File: src/rtl/sinkx1_inf.sv
// Receive-side sink for the datapath source link: frame lock, antenna slot
// de-interleave, window/ramp checking and saturating status counters.
module sinkx1_inf #(
    parameter int FRAME_LEN   = 4915200,
    parameter int CNT_W       = 24,
    parameter int LOCK_FRAMES = 2,
    parameter int ERR_W       = 16
) (
    input  logic             clk,
    input  logic             asy_rst,
    input  logic             i_fram_hd,
    input  logic [31:0]      i_data_iq,
    input  logic             i_ant8_sel,
    input  logic [CNT_W-1:0] i_data_start,
    input  logic [CNT_W-1:0] i_data_end,
    input  logic [1:0]       i_chk_mode,
    input  logic             i_clr,
    output logic [31:0]      o_ant_data,
    output logic [1:0]       o_ant_idx,
    output logic             o_ant_vld,
    output logic             o_fram_hd,
    output logic             o_lock,
    output logic [ERR_W-1:0] o_hd_err_cnt,
    output logic [ERR_W-1:0] o_slot_err_cnt,
    output logic [ERR_W-1:0] o_data_err_cnt,
    output logic [ERR_W-1:0] o_frame_cnt
);

    localparam logic [1:0] ST_SEARCH = 2'd0;
    localparam logic [1:0] ST_ALIGN  = 2'd1;
    localparam logic [1:0] ST_LOCK   = 2'd2;

    localparam logic [CNT_W-1:0] LAST_CYC = CNT_W'(FRAME_LEN - 1);
    localparam int               GOOD_W   = $clog2(LOCK_FRAMES + 1);
    localparam logic [GOOD_W-1:0] GOOD_TGT = GOOD_W'(LOCK_FRAMES);

    logic [1:0]        r_state;
    logic [1:0]        w_state_nxt;
    logic [CNT_W-1:0]  r_cycle_cnt;
    logic [GOOD_W-1:0] r_good_cnt;
    logic [GOOD_W-1:0] w_good_nxt;
    logic [GOOD_W-1:0] w_good_inc;
    logic [1:0]        r_slot_cnt;
    logic [1:0]        w_slot;
    logic [15:0]       r_ramp_ref;
    logic              r_ramp_seeded;
    logic [31:0]       r_ant_data;
    logic [1:0]        r_ant_idx;
    logic              r_ant_vld;
    logic              r_fram_hd;
    logic [ERR_W-1:0]  r_hd_err_cnt;
    logic [ERR_W-1:0]  r_slot_err_cnt;
    logic [ERR_W-1:0]  r_data_err_cnt;
    logic [ERR_W-1:0]  r_frame_cnt;

    logic w_locked;
    logic w_at_last;
    logic w_in_win;
    logic w_ramp_chk;
    logic w_ramp_err;
    logic w_zero_err;
    logic w_inc_frame;
    logic w_inc_hd;
    logic w_inc_slot;
    logic w_inc_data;

    function automatic logic [ERR_W-1:0] sat_inc(input logic [ERR_W-1:0] v, input logic inc);
        if (inc && (v != {ERR_W{1'b1}}))
            return v + 1'b1;
        return v;
    endfunction

    assign w_locked   = (r_state == ST_LOCK);
    assign w_at_last  = (r_cycle_cnt == LAST_CYC);
    assign w_in_win   = (i_data_start <= r_cycle_cnt) && (r_cycle_cnt <= i_data_end);
    assign w_good_inc = r_good_cnt + 1'b1;

    always_comb begin
        w_state_nxt = r_state;
        w_good_nxt  = r_good_cnt;
        w_inc_frame = 1'b0;
        w_inc_hd    = 1'b0;
        case (r_state)
            ST_SEARCH: begin
                if (i_fram_hd) begin
                    w_state_nxt = ST_ALIGN;
                    w_good_nxt  = '0;
                end
            end
            ST_ALIGN: begin
                if (i_fram_hd && w_at_last) begin
                    w_good_nxt = w_good_inc;
                    if (w_good_inc == GOOD_TGT)
                        w_state_nxt = ST_LOCK;
                end else if (i_fram_hd || w_at_last) begin
                    w_good_nxt = '0;
                end
            end
            ST_LOCK: begin
                if (i_fram_hd && w_at_last) begin
                    w_inc_frame = 1'b1;
                end else if (i_fram_hd) begin
                    w_inc_hd    = 1'b1;
                    w_state_nxt = ST_ALIGN;
                    w_good_nxt  = '0;
                end else if (w_at_last) begin
                    w_inc_hd    = 1'b1;
                    w_state_nxt = ST_SEARCH;
                    w_good_nxt  = '0;
                end
            end
            default: begin
                w_state_nxt = ST_SEARCH;
                w_good_nxt  = '0;
            end
        endcase
    end

    // Marker forces slot 0 this cycle; the counter then free-runs from 1.
    assign w_slot     = i_ant8_sel ? 2'd0 : r_slot_cnt;
    assign w_inc_slot = w_locked && i_ant8_sel && (r_slot_cnt != 2'd0);

    assign w_ramp_chk = w_locked && w_in_win;
    assign w_ramp_err = i_chk_mode[0] && w_ramp_chk && r_ramp_seeded &&
                        ((i_data_iq[31:16] != i_data_iq[15:0]) ||
                         (i_data_iq[15:0] != r_ramp_ref + 16'd1));
    assign w_zero_err = i_chk_mode[1] && w_locked && !w_in_win && (i_data_iq != 32'd0);
    assign w_inc_data = w_ramp_err || w_zero_err;

    always_ff @(posedge clk or posedge asy_rst) begin
        if (asy_rst) begin
            r_state     <= ST_SEARCH;
            r_good_cnt  <= '0;
            r_cycle_cnt <= '0;
            r_slot_cnt  <= 2'd0;
        end else begin
            r_state     <= w_state_nxt;
            r_good_cnt  <= w_good_nxt;
            r_cycle_cnt <= (i_fram_hd || w_at_last) ? '0 : r_cycle_cnt + 1'b1;
            r_slot_cnt  <= w_slot + 2'd1;
        end
    end

    // The seed flag drops at every frame boundary so the first in-window sample only primes the reference.
    always_ff @(posedge clk or posedge asy_rst) begin
        if (asy_rst) begin
            r_ramp_ref    <= 16'd0;
            r_ramp_seeded <= 1'b0;
        end else begin
            if (w_ramp_chk)
                r_ramp_ref <= i_data_iq[15:0];
            if (i_fram_hd || w_at_last)
                r_ramp_seeded <= 1'b0;
            else if (w_ramp_chk)
                r_ramp_seeded <= 1'b1;
        end
    end

    always_ff @(posedge clk or posedge asy_rst) begin
        if (asy_rst) begin
            r_ant_data <= 32'd0;
            r_ant_idx  <= 2'd0;
            r_ant_vld  <= 1'b0;
            r_fram_hd  <= 1'b0;
        end else begin
            r_ant_data <= i_data_iq;
            r_ant_idx  <= w_slot;
            r_ant_vld  <= w_locked && w_in_win;
            r_fram_hd  <= i_fram_hd && (w_state_nxt == ST_LOCK);
        end
    end

    always_ff @(posedge clk or posedge asy_rst) begin
        if (asy_rst) begin
            r_hd_err_cnt   <= '0;
            r_slot_err_cnt <= '0;
            r_data_err_cnt <= '0;
            r_frame_cnt    <= '0;
        end else if (i_clr) begin
            r_hd_err_cnt   <= '0;
            r_slot_err_cnt <= '0;
            r_data_err_cnt <= '0;
            r_frame_cnt    <= '0;
        end else begin
            r_hd_err_cnt   <= sat_inc(r_hd_err_cnt, w_inc_hd);
            r_slot_err_cnt <= sat_inc(r_slot_err_cnt, w_inc_slot);
            r_data_err_cnt <= sat_inc(r_data_err_cnt, w_inc_data);
            r_frame_cnt    <= sat_inc(r_frame_cnt, w_inc_frame);
        end
    end

    assign o_ant_data     = r_ant_data;
    assign o_ant_idx      = r_ant_idx;
    assign o_ant_vld      = r_ant_vld;
    assign o_fram_hd      = r_fram_hd;
    assign o_lock         = w_locked;
    assign o_hd_err_cnt   = r_hd_err_cnt;
    assign o_slot_err_cnt = r_slot_err_cnt;
    assign o_data_err_cnt = r_data_err_cnt;
    assign o_frame_cnt    = r_frame_cnt;

endmodule
File: config.mk
export PLATFORM = asap7
export DESIGN_NAME = sinkx1_inf
export DESIGN_NICKNAME = d
export VERILOG_FILES = /design/src/rtl/sinkx1_inf.sv
export SDC_FILE = /design/constraint.sdc
export NUM_CORES = 1
export LEC_CHECK = 0
export BUFFER_PORTS_ARGS = -buffer_cell BUFx2_ASAP7_75t_R
export CORE_MARGIN = 1.2
export CORE_UTILIZATION = 51
export CORNER = BC
export CTS_CLUSTER_DIAMETER = 15
export DETAILED_ROUTE_END_ITERATION = 12
export GPL_ROUTABILITY_DRIVEN = 0
export PLACE_DENSITY = 0.75
export SLEW_MARGIN = 20
export SYNTH_ARGS = -nofsm -noshare
export SYNTH_HDL_FRONTEND = slang
export SYNTH_SLANG_ARGS = --single-unit
File: constraint.sdc
# times in ps, capacitances in fF
create_clock -name clk -period 760 [get_ports clk]
set_input_delay 114 -clock clk [delete_from_list [all_inputs] [get_ports clk]]
set_output_delay 114 -clock clk [all_outputs]
set_load 0.5 [all_outputs]
File: asap7_excerpts/config.mk
# From asap7/config.mk (excerpt)
# The design's config.mk overrides what is set with ?=.
export DONT_USE_CELLS          = *x1p*_ASAP7* *xp*_ASAP7*
export DONT_USE_CELLS          += SDF* ICG*
export IO_PLACER_H             ?= M4
export IO_PLACER_V             ?= M5
export MIN_ROUTING_LAYER       ?= M2
export MIN_CLK_ROUTING_LAYER   ?= M4
export MAX_ROUTING_LAYER       ?= M7
File: asap7_excerpts/tech.lef
# From asap7/lef/asap7_tech_1x_201209.lef (excerpt)
LAYER M1
  TYPE ROUTING ;
  DIRECTION VERTICAL ;
  PITCH 0.036 ;
  WIDTH 0.018 ;
END M1
LAYER M2
  TYPE ROUTING ;
  DIRECTION HORIZONTAL ;
  WIDTH 0.018 ;
  PITCH 0.045 0.036 ;
END M2
LAYER M3
  TYPE ROUTING ;
  DIRECTION VERTICAL ;
  PITCH 0.036 ;
  WIDTH 0.018 ;
END M3
LAYER M4
  TYPE ROUTING ;
  DIRECTION HORIZONTAL ;
  PITCH 0.048 ;
  WIDTH 0.024 ;
END M4
LAYER M5
  TYPE ROUTING ;
  DIRECTION VERTICAL ;
  PITCH 0.048 ;
  WIDTH 0.024 ;
END M5
LAYER M6
  TYPE ROUTING ;
  DIRECTION HORIZONTAL ;
  PITCH 0.064 ;
  WIDTH 0.032 ;
END M6
LAYER M7
  TYPE ROUTING ;
  DIRECTION VERTICAL ;
  PITCH 0.064 ;
  WIDTH 0.032 ;
  TYPE ROUTING ;
  DIRECTION VERTICAL ;
END M7
# From asap7/lef/asap7sc7p5t_28_R_1x_220121a.lef (excerpt)
SITE asap7sc7p5t
  CLASS CORE ;
  SIZE 0.054 BY 0.270 ;
END asap7sc7p5t
File: asap7_excerpts/setRC.tcl
# From asap7/setRC.tcl (excerpt)
# Resistance in kohm and capacitance in fF, per um of wire. Final timing uses extracted values instead.
set_layer_rc -layer M2 -resistance 4.62311E-02 -capacitance 1.84542E-01
set_layer_rc -layer M3 -resistance 3.63251E-02 -capacitance 1.53955E-01
set_layer_rc -layer M4 -resistance 2.03083E-02 -capacitance 1.89434E-01
set_layer_rc -layer M5 -resistance 1.93005E-02 -capacitance 1.71593E-01
set_layer_rc -layer M6 -resistance 1.18619E-02 -capacitance 1.76146E-01
set_layer_rc -layer M7 -resistance 1.25311E-02 -capacitance 1.47030E-01
set_wire_rc -signal -resistance 3.23151E-02 -capacitance 1.73323E-01
set_wire_rc -clock -resistance 5.13971E-02 -capacitance 1.44549E-01
File: asap7_excerpts/cells.lib
/* An excerpt, not the whole library; the values are those that the flow read. Cells: for some kinds
   of gate, the type with the most total area after synthesis. It also covers part of the worst
   setup path after layout. Delay tables are given for some arcs of that path, cut to the rows and
   columns near its slews and loads. Where several tables fit an arc's edges, the slowest sets its
   delay; tables that set no delay on this path are left out. All files have the units and
   conditions of the first. Everything else is left out. */
/* asap7/lib/NLDM/asap7sc7p5t_INVBUF_RVT_FF_nldm_220122.lib.gz */
library (asap7sc7p5t_INVBUF_RVT_FF_nldm_211120) {
  delay_model : table_lookup;
  capacitive_load_unit (1,ff);
  leakage_power_unit : "1pW";
  time_unit : "1ps";
  voltage_unit : "1V";
  nom_temperature : 0;
  nom_voltage : 0.77;
  operating_conditions (PVT_0P77V_0C) {
    process : 1;
    temperature : 0;
    voltage : 0.77;
  }
  cell (INVx1_ASAP7_75t_R) {
    area : 0.04374;
    leakage_power () {
      value : 32.6162;
    }
    pin (Y) {
      direction : output;
      function : "!A";
      max_capacitance : 46.08;
    }
    pin (A) {
      direction : input;
      capacitance : 0.683716;
    }
  }
}
/* asap7/lib/NLDM/asap7sc7p5t_SIMPLE_RVT_FF_nldm_211120.lib.gz */
library (asap7sc7p5t_SIMPLE_RVT_FF_nldm_250407) {
  lu_table_template (delay_template_7x7) {
    variable_1 : input_net_transition;
    variable_2 : total_output_net_capacitance;
  }
  cell (AND2x2_ASAP7_75t_R) {
    area : 0.08748;
    pin (Y) {
      direction : output;
      function : "(A * B)";
      max_capacitance : 92.16;
      timing () {
        related_pin : "B";
        timing_sense : positive_unate;
        timing_type : combinational;
        cell_rise (delay_template_7x7) {
          index_1 ("5, 10, 20");
          index_2 ("1.44, 2.88");
          values ( \
            "14.5526, 17.064", \
            "16.0074, 18.5079", \
            "18.674, 21.1732" \
          );
        }
      }
    }
    pin (A) {
      direction : input;
      capacitance : 0.565527;
    }
    pin (B) {
      direction : input;
      capacitance : 0.577011;
    }
  }
  cell (AND3x1_ASAP7_75t_R) {
    area : 0.08748;
    cell_leakage_power : 64.4823;
    leakage_power () {
      value : 64.4823;
    }
    pin (Y) {
      direction : output;
      function : "(A * B * C)";
      max_capacitance : 46.08;
    }
    pin (A) {
      direction : input;
      capacitance : 0.653322;
    }
    pin (B) {
      direction : input;
      capacitance : 0.612447;
    }
    pin (C) {
      direction : input;
      capacitance : 0.645417;
    }
  }
  cell (NOR2x1_ASAP7_75t_R) {
    area : 0.08748;
    pin (Y) {
      direction : output;
      function : "(!A * !B)";
      max_capacitance : 46.08;
      timing () {
        related_pin : "B";
        timing_sense : negative_unate;
        timing_type : combinational;
        cell_rise (delay_template_7x7) {
          index_1 ("20, 40");
          index_2 ("1.44, 2.88, 5.76, 11.52");
          values ( \
            "11.9025, 16.3684, 23.8618, 38.6546", \
            "15.1058, 20.9371, 30.0901, 45.1159" \
          );
        }
      }
    }
    pin (A) {
      direction : input;
      capacitance : 1.08944;
    }
    pin (B) {
      direction : input;
      capacitance : 1.10419;
    }
  }
  cell (OR5x1_ASAP7_75t_R) {
    area : 0.11664;
    pin (Y) {
      direction : output;
      function : "(A) + (B) + (C) + (D) + (E)";
      max_capacitance : 46.08;
      timing () {
        related_pin : "E";
        timing_sense : positive_unate;
        timing_type : combinational;
        cell_fall (delay_template_7x7) {
          index_1 ("20, 40, 80");
          index_2 ("1.44, 2.88, 5.76, 11.52");
          values ( \
            "36.968, 42.1233, 50.6051, 65.3382", \
            "39.3605, 44.5211, 53.0345, 67.7755", \
            "42.4702, 47.7857, 56.4203, 71.3412" \
          );
        }
      }
    }
    pin (A) {
      direction : input;
      capacitance : 0.56734;
    }
    pin (B) {
      direction : input;
      capacitance : 0.522478;
    }
    pin (C) {
      direction : input;
      capacitance : 0.520474;
    }
    pin (D) {
      direction : input;
      capacitance : 0.52088;
    }
    pin (E) {
      direction : input;
      capacitance : 0.561649;
    }
  }
  cell (XNOR2x2_ASAP7_75t_R) {
    area : 0.16038;
    cell_leakage_power : 154.365;
    leakage_power () {
      value : 154.365;
    }
    pin (Y) {
      direction : output;
      function : "(A * B) + (!A * !B)";
      max_capacitance : 92.16;
      timing () {
        related_pin : "B";
        timing_sense : negative_unate;
        timing_type : combinational;
        when : "!A";
        cell_fall (delay_template_7x7) {
          index_1 ("20, 40, 80");
          index_2 ("1.44, 2.88");
          values ( \
            "27.6704, 30.2613", \
            "30.3133, 32.8804", \
            "34.0129, 36.5606" \
          );
        }
      }
    }
    pin (A) {
      direction : input;
      capacitance : 1.08224;
    }
    pin (B) {
      direction : input;
      capacitance : 1.01434;
    }
  }
}
/* asap7/lib/NLDM/asap7sc7p5t_SEQ_RVT_FF_nldm_220123.lib */
library (asap7sc7p5t_SEQ_RVT_FF_nldm_220123) {
  lu_table_template (delay_template_7x7) {
    variable_1 : input_net_transition;
    variable_2 : total_output_net_capacitance;
  }
  cell (DFFASRHQNx1_ASAP7_75t_R) {
    area : 0.37908;
    leakage_power () {
      value : 190.671;
    }
    pin (QN) {
      direction : output;
      function : "IQN";
      max_capacitance : 46.08;
      timing () {
        related_pin : "CLK";
        timing_sense : non_unate;
        timing_type : rising_edge;
        cell_fall (delay_template_7x7) {
          index_1 ("10, 20");
          index_2 ("5.76, 11.52, 23.04");
          values ( \
            "57.9249, 73.4601, 101.169", \
            "60.73, 76.2625, 103.966" \
          );
        }
      }
    }
    pin (CLK) {
      direction : input;
      capacitance : 0.503152;
    }
    pin (D) {
      direction : input;
      capacitance : 0.623429;
    }
    pin (RESETN) {
      direction : input;
      capacitance : 0.802909;
    }
    pin (SETN) {
      direction : input;
      capacitance : 1.16446;
    }
    ff (IQN,IQNN) {
      clear : "!SETN";
      clocked_on : "CLK";
      next_state : "!D";
      preset : "!RESETN";
    }
  }
}
The excerpt's cells in the synthesized netlist
instances and area
  library cell      count  area of all instances (um^2)
  DFFASRHQNx1       147    55.725
  XNOR2x2           61     9.783
  INVx1             131    5.730
  AND3x1            58     5.074
  AND2x2            35     3.062
  OR5x1             26     3.033
  NOR2x1            26     2.274
  other types (28)  404    42.807
  all cells         888    127.488

Slew, load and delay along the final worst setup path
With extracted wires. A load is pins plus wire; the timer also models wire resistance, so a delay can differ from the table's value at that load.

start of the path
  path kind = reg2reg
  clock arrival at the launching flip-flop = 63.3 ps

arcs
  library cell  timing arc  edges         input wire delay (ps)  slew at the input (ps)  fanout  output load (fF)  cell delay (ps)
  DFFASRHQNx1   CLK -> QN   rise -> fall  0.0                    12.7                    10      9.00              66.8
  OR5x1         B -> Y      fall -> fall  1.1                    59.1                    5       3.94              49.1
  OR5x1         D -> Y      fall -> fall  0.5                    29.8                    5       4.09              46.8
  OR5x1         E -> Y      fall -> fall  0.3                    30.4                    6       5.98              52.0
  NOR2x1        B -> Y      fall -> rise  1.0                    39.6                    4       3.72              23.4
  XNOR2x2       B -> Y      rise -> fall  0.3                    32.3                    2       2.20              30.5
  OR3x1         C -> Y      fall -> fall  0.4                    11.0                    13      11.50             47.7
  OR3x1         C -> Y      fall -> fall  1.5                    64.4                    4       3.81              36.8
  OR5x1         E -> Y      fall -> fall  0.4                    25.3                    3       2.98              42.9
  XNOR2x2       B -> Y      fall -> rise  0.3                    24.1                    1       0.66              23.9
  AND2x2        B -> Y      rise -> rise  0.0                    6.7                     1       0.66              13.7

at the end point
  arrival time = 502.9 ps
  required time = 809.0 ps
  path slack = 306.1 ps

==> results.sh <==
export IMPL_seqPwrFrac_pct=34.9
export IMPL_layout_cells_non_filler=1331
export IMPL_antenna_cells=0
export IMPL_setup_viol=0
export IMPL_path_clk_slew_ps=13
export IMPL_async_flop_share_pct=100
export IMPL_hold_path_cell_count=1
export IMPL_power_density_mw_per_mm2=3650
export IMPL_dr_total_vias=9335
export IMPL_syn_cell_area_um2=127
export IMPL_critPathRequiredTime_ps=809
export IMPL_syn_inst=888
export IMPL_routedWlPerCell_um=1.99
export IMPL_swShare_pct=31.0
export IMPL_dp_hpwl_mm=2.06
export IMPL_fmax_mhz=2200
export IMPL_io_pins=188
export IMPL_clockPowerShare_pct=50.7
export IMPL_hold_buffers=0
export IMPL_synth_warning_count=1
export IMPL_synthFlopType="DFFASRHQNx1"
export IMPL_clock_path_buffers=2
export IMPL_drc=0
export IMPL_timing_hold_violations_final=0
export IMPL_min_period_ps=454
export IMPL_path_class="reg2reg"
export IMPL_rrSetupSlack_ps=306
export IMPL_fin_worst_skew_ps=4.98
export IMPL_wirelength_mm=2.64
export IMPL_place_inst=1299
export IMPL_htreeDepth=4
export IMPL_status="finished clean"
export IMPL_critPathMaxFanout=13
export IMPL_cts_tree="built"
export IMPL_comb_power_share_pct=14.4
export IMPL_rr_worst_depth=10
export IMPL_critPathCaptureType="flip-flop"
export IMPL_track_usage_pct=9.61
export IMPL_slew_viol_final=0
export IMPL_avgSynthCellArea_um2=0.144
export IMPL_r2r_end="o_hd_err_cnt[9]"
export IMPL_ant_nets=0
export IMPL_clock_sinks=147
export IMPL_grt_pass1_wl_mm=4.12
export IMPL_first_global_vias=8355
export IMPL_cts_root_buf="BUFx4"
export IMPL_cts_inserted_buffers=17
export IMPL_slew_headroom_pct=64.0
export IMPL_fill_cells=1336
export IMPL_tightest_slew_ps=115
export IMPL_grt_max_degree=55
export IMPL_grt_overflow=0
export IMPL_crit_arrival_ps=503
export IMPL_critPathLaunchType="flip-flop"
export IMPL_cts_repair_resized=0
export IMPL_die_height_um=18.2
export IMPL_rr_startpoint="r_cycle_cnt[1]"
export IMPL_rows=58
export IMPL_dr_pass1_iters=4
export IMPL_viasPerCell=7.01
export IMPL_core_um2=247
export IMPL_p_leak_uw=0.0810
export IMPL_seq_area_frac_synth_pct=43.7
export IMPL_hold_class="reg2reg"
export IMPL_yosys_cell_types_count=35
export IMPL_synthToLayoutAreaGrowth_pct=20.6
export IMPL_clk_latency_ps=64
export IMPL_port_buffers=187
export IMPL_synth_seq_cells=147
export IMPL_cts_setup_buffers=0
export IMPL_rsz0062_at_grt="false"
export IMPL_hold_path_startpoint="r_slot_cnt[1]"
export IMPL_nets=1289
export IMPL_drive_above_1_share_pct=35.8
export IMPL_drt_iter0_drc=233
export IMPL_maxCapViolCount=0
export IMPL_fin_setup_tns_ps=0
export IMPL_fin_crit_sh_pct=59.7
export IMPL_ir_worst_vdd_mv=1.87
export IMPL_die_area_um2=332
export IMPL_initial_utilization_pct=51.6
export IMPL_power_internal_uw=387
export IMPL_min_to="o_ant_idx[1]"
export IMPL_switchingPower_uw=174
export IMPL_die_x_um=18.2
## how the worst max path moves through the flow
stage                               from  slack [ps]               to  depth (start not counted)
after floorplan                  asy_rst         371    o_ant_data[0]                          1
after global placement    r_cycle_cnt[1]         315  o_hd_err_cnt[9]                         10
after detailed placement  r_cycle_cnt[1]         311  o_hd_err_cnt[9]                         10
after CTS                 r_cycle_cnt[1]         308  o_hd_err_cnt[9]                         10
after global routing      r_cycle_cnt[1]         296  o_hd_err_cnt[9]                         10
final                     r_cycle_cnt[1]         306  o_hd_err_cnt[9]                         10
## area by class of cell
type,instances,area [um^2],share of cell area (%)
Timing Repair Buffer,191,14.4,9.40
Tie cell,147,6.43,4.18
Tap cell,116,3.38,2.20
Inverter,131,5.76,3.75
Sequential cell,147,55.7,36.2
Clock inverter,12,1.36,0.882
Multi-Input combinational cell,567,62.7,40.8
Clock buffer,20,3.95,2.57
## synthesized netlist by cell type, types with 5 or more instances
| library cell | number | area (um^2) |
|---|---|---|
| AND3x1 | 58 | 5.07 |
| OR2x2 | 31 | 2.71 |
| BUFx3 | 6 | 0.525 |
| AO21x1 | 26 | 2.27 |
| DFFASRHQNx1 | 147 | 55.7 |
| XOR2x2 | 29 | 4.65 |
| NOR2x1 | 26 | 2.27 |
| INVx1 | 131 | 5.73 |
| AOI211x1 | 6 | 1.05 |
| AO22x1 | 6 | 0.787 |
| OAI21x1 | 32 | 3.73 |
| AOI21x1 | 11 | 1.28 |
| OA211x2 | 21 | 2.45 |
| AND2x2 | 35 | 3.06 |
| BUFx2 | 34 | 2.48 |
| XNOR2x2 | 61 | 9.78 |
| OR5x1 | 26 | 3.03 |
| AND4x1 | 11 | 1.12 |
| AOI22x1 | 5 | 0.729 |
| OA21x2 | 25 | 2.55 |
| OR4x1 | 27 | 2.76 |
| AO221x1 | 5 | 0.729 |
| NAND2x1 | 48 | 4.20 |
| OR3x1 | 49 | 4.29 |
| NAND3x1 | 6 | 0.962 |
## power groups by stage
stage                     logic (uW)  registers (uW)  clock network [uW]
after floorplan                 56.0             199                   0
after global placement          78.8             200                   0
after detailed placement        80.6             200                   0
after CTS                       80.8             196                 287
after global routing            84.9             196                 296
final                           80.9             195                 284
## critical path: stages (launching register included)
cell and delay, ps:
DFFASRHQNx1 67, OR5x1 49, OR5x1 47, OR5x1 52, NOR2x1 23, XNOR2x2 31
OR3x1 48, OR3x1 37, OR5x1 43, XNOR2x2 24, AND2x2 14
## cell families (layout without fill, tap and decap cells)
| kind of cell | Yosys count | after routing | synth area share, % |
|---|---|---|---|
| adder cells (fa/ha/maj) | 4 | 4 | 0.412 |
| flip-flops | 147 | 147 | 43.7 |
| XOR/XNOR | 90 | 90 | 11.3 |
| AO/OA/AOI/OAI | 148 | 148 | 13.5 |
| buffers and inverters | 173 | 354 | 7.08 |
| other | 1 | 147 | 0.0343 |
| AND/OR/NAND/NOR | 325 | 325 | 24.0 |
## stage by stage
step / total power (uW) / cell area [um^2] / setup WS [ps] / hold slack [ps] / utilization [%]
2_1_floorplan: 255 / 134 / 371 / 40.3 / -
3_3_place_gp: 279 / 148 / 315 / 43.8 / 59.9
3_5_place_dp: 281 / 148 / 311 / 44.9 / 60.1
4_1_cts: 564 / 154 / 308 / 42.3 / 62.3
5_1_grt: 576 / 154 / 296 / 43.4 / 62.3
6_report: 561 / 154 / 306 / 41.2 / 62.3
## flip-flops by register name, summed over array words and instances (netlist names)
| register | count |
|---|---|
| r_ramp_ref | 16 |
| o_ant_vld | 1 |
| r_state | 2 |
| o_frame_cnt | 16 |
| r_cycle_cnt | 24 |
| o_ant_idx | 2 |
| o_hd_err_cnt | 16 |
| o_ant_data | 32 |
| o_data_err_cnt | 16 |
| r_good_cnt | 2 |
| r_ramp_seeded | 1 |
| o_slot_err_cnt | 16 |
| o_fram_hd | 1 |
| r_slot_cnt | 2 |
## placed cells by master, fill, tap and decap left out, types with 11 or more instances in the layout
cell type / n
OR2x2: 31
BUFx10: 16
INVx1: 130
XNOR2x2: 61
NOR2x1: 26
AO21x1: 26
AND4x1: 11
XOR2x2: 29
AND3x1: 58
AOI21x1: 11
NAND2x1: 48
OR5x1: 26
OR3x1: 49
AND2x2: 35
DFFASRHQNx1: 147
OAI21x1: 32
BUFx2: 187
OA21x2: 25
OR4x1: 27
TIEHIx1: 147
OA211x2: 21
## metal layers
layer / wire (um) / share of wire, % / global-route usage (%) / vias up
M6: 0 / 0 / 0 / 0
M5: 116 / 4.4 / 3.05 / 4
M7: 0 / 0 / 0 / -
M2: 970 / 37 / 22.2 / 5139
M3: 1280 / 49 / 19.0 / 593
M4: 273 / 10 / 3.00 / 119
M1: - / - / - / 3480
Power figures use the tool's default switching activity.
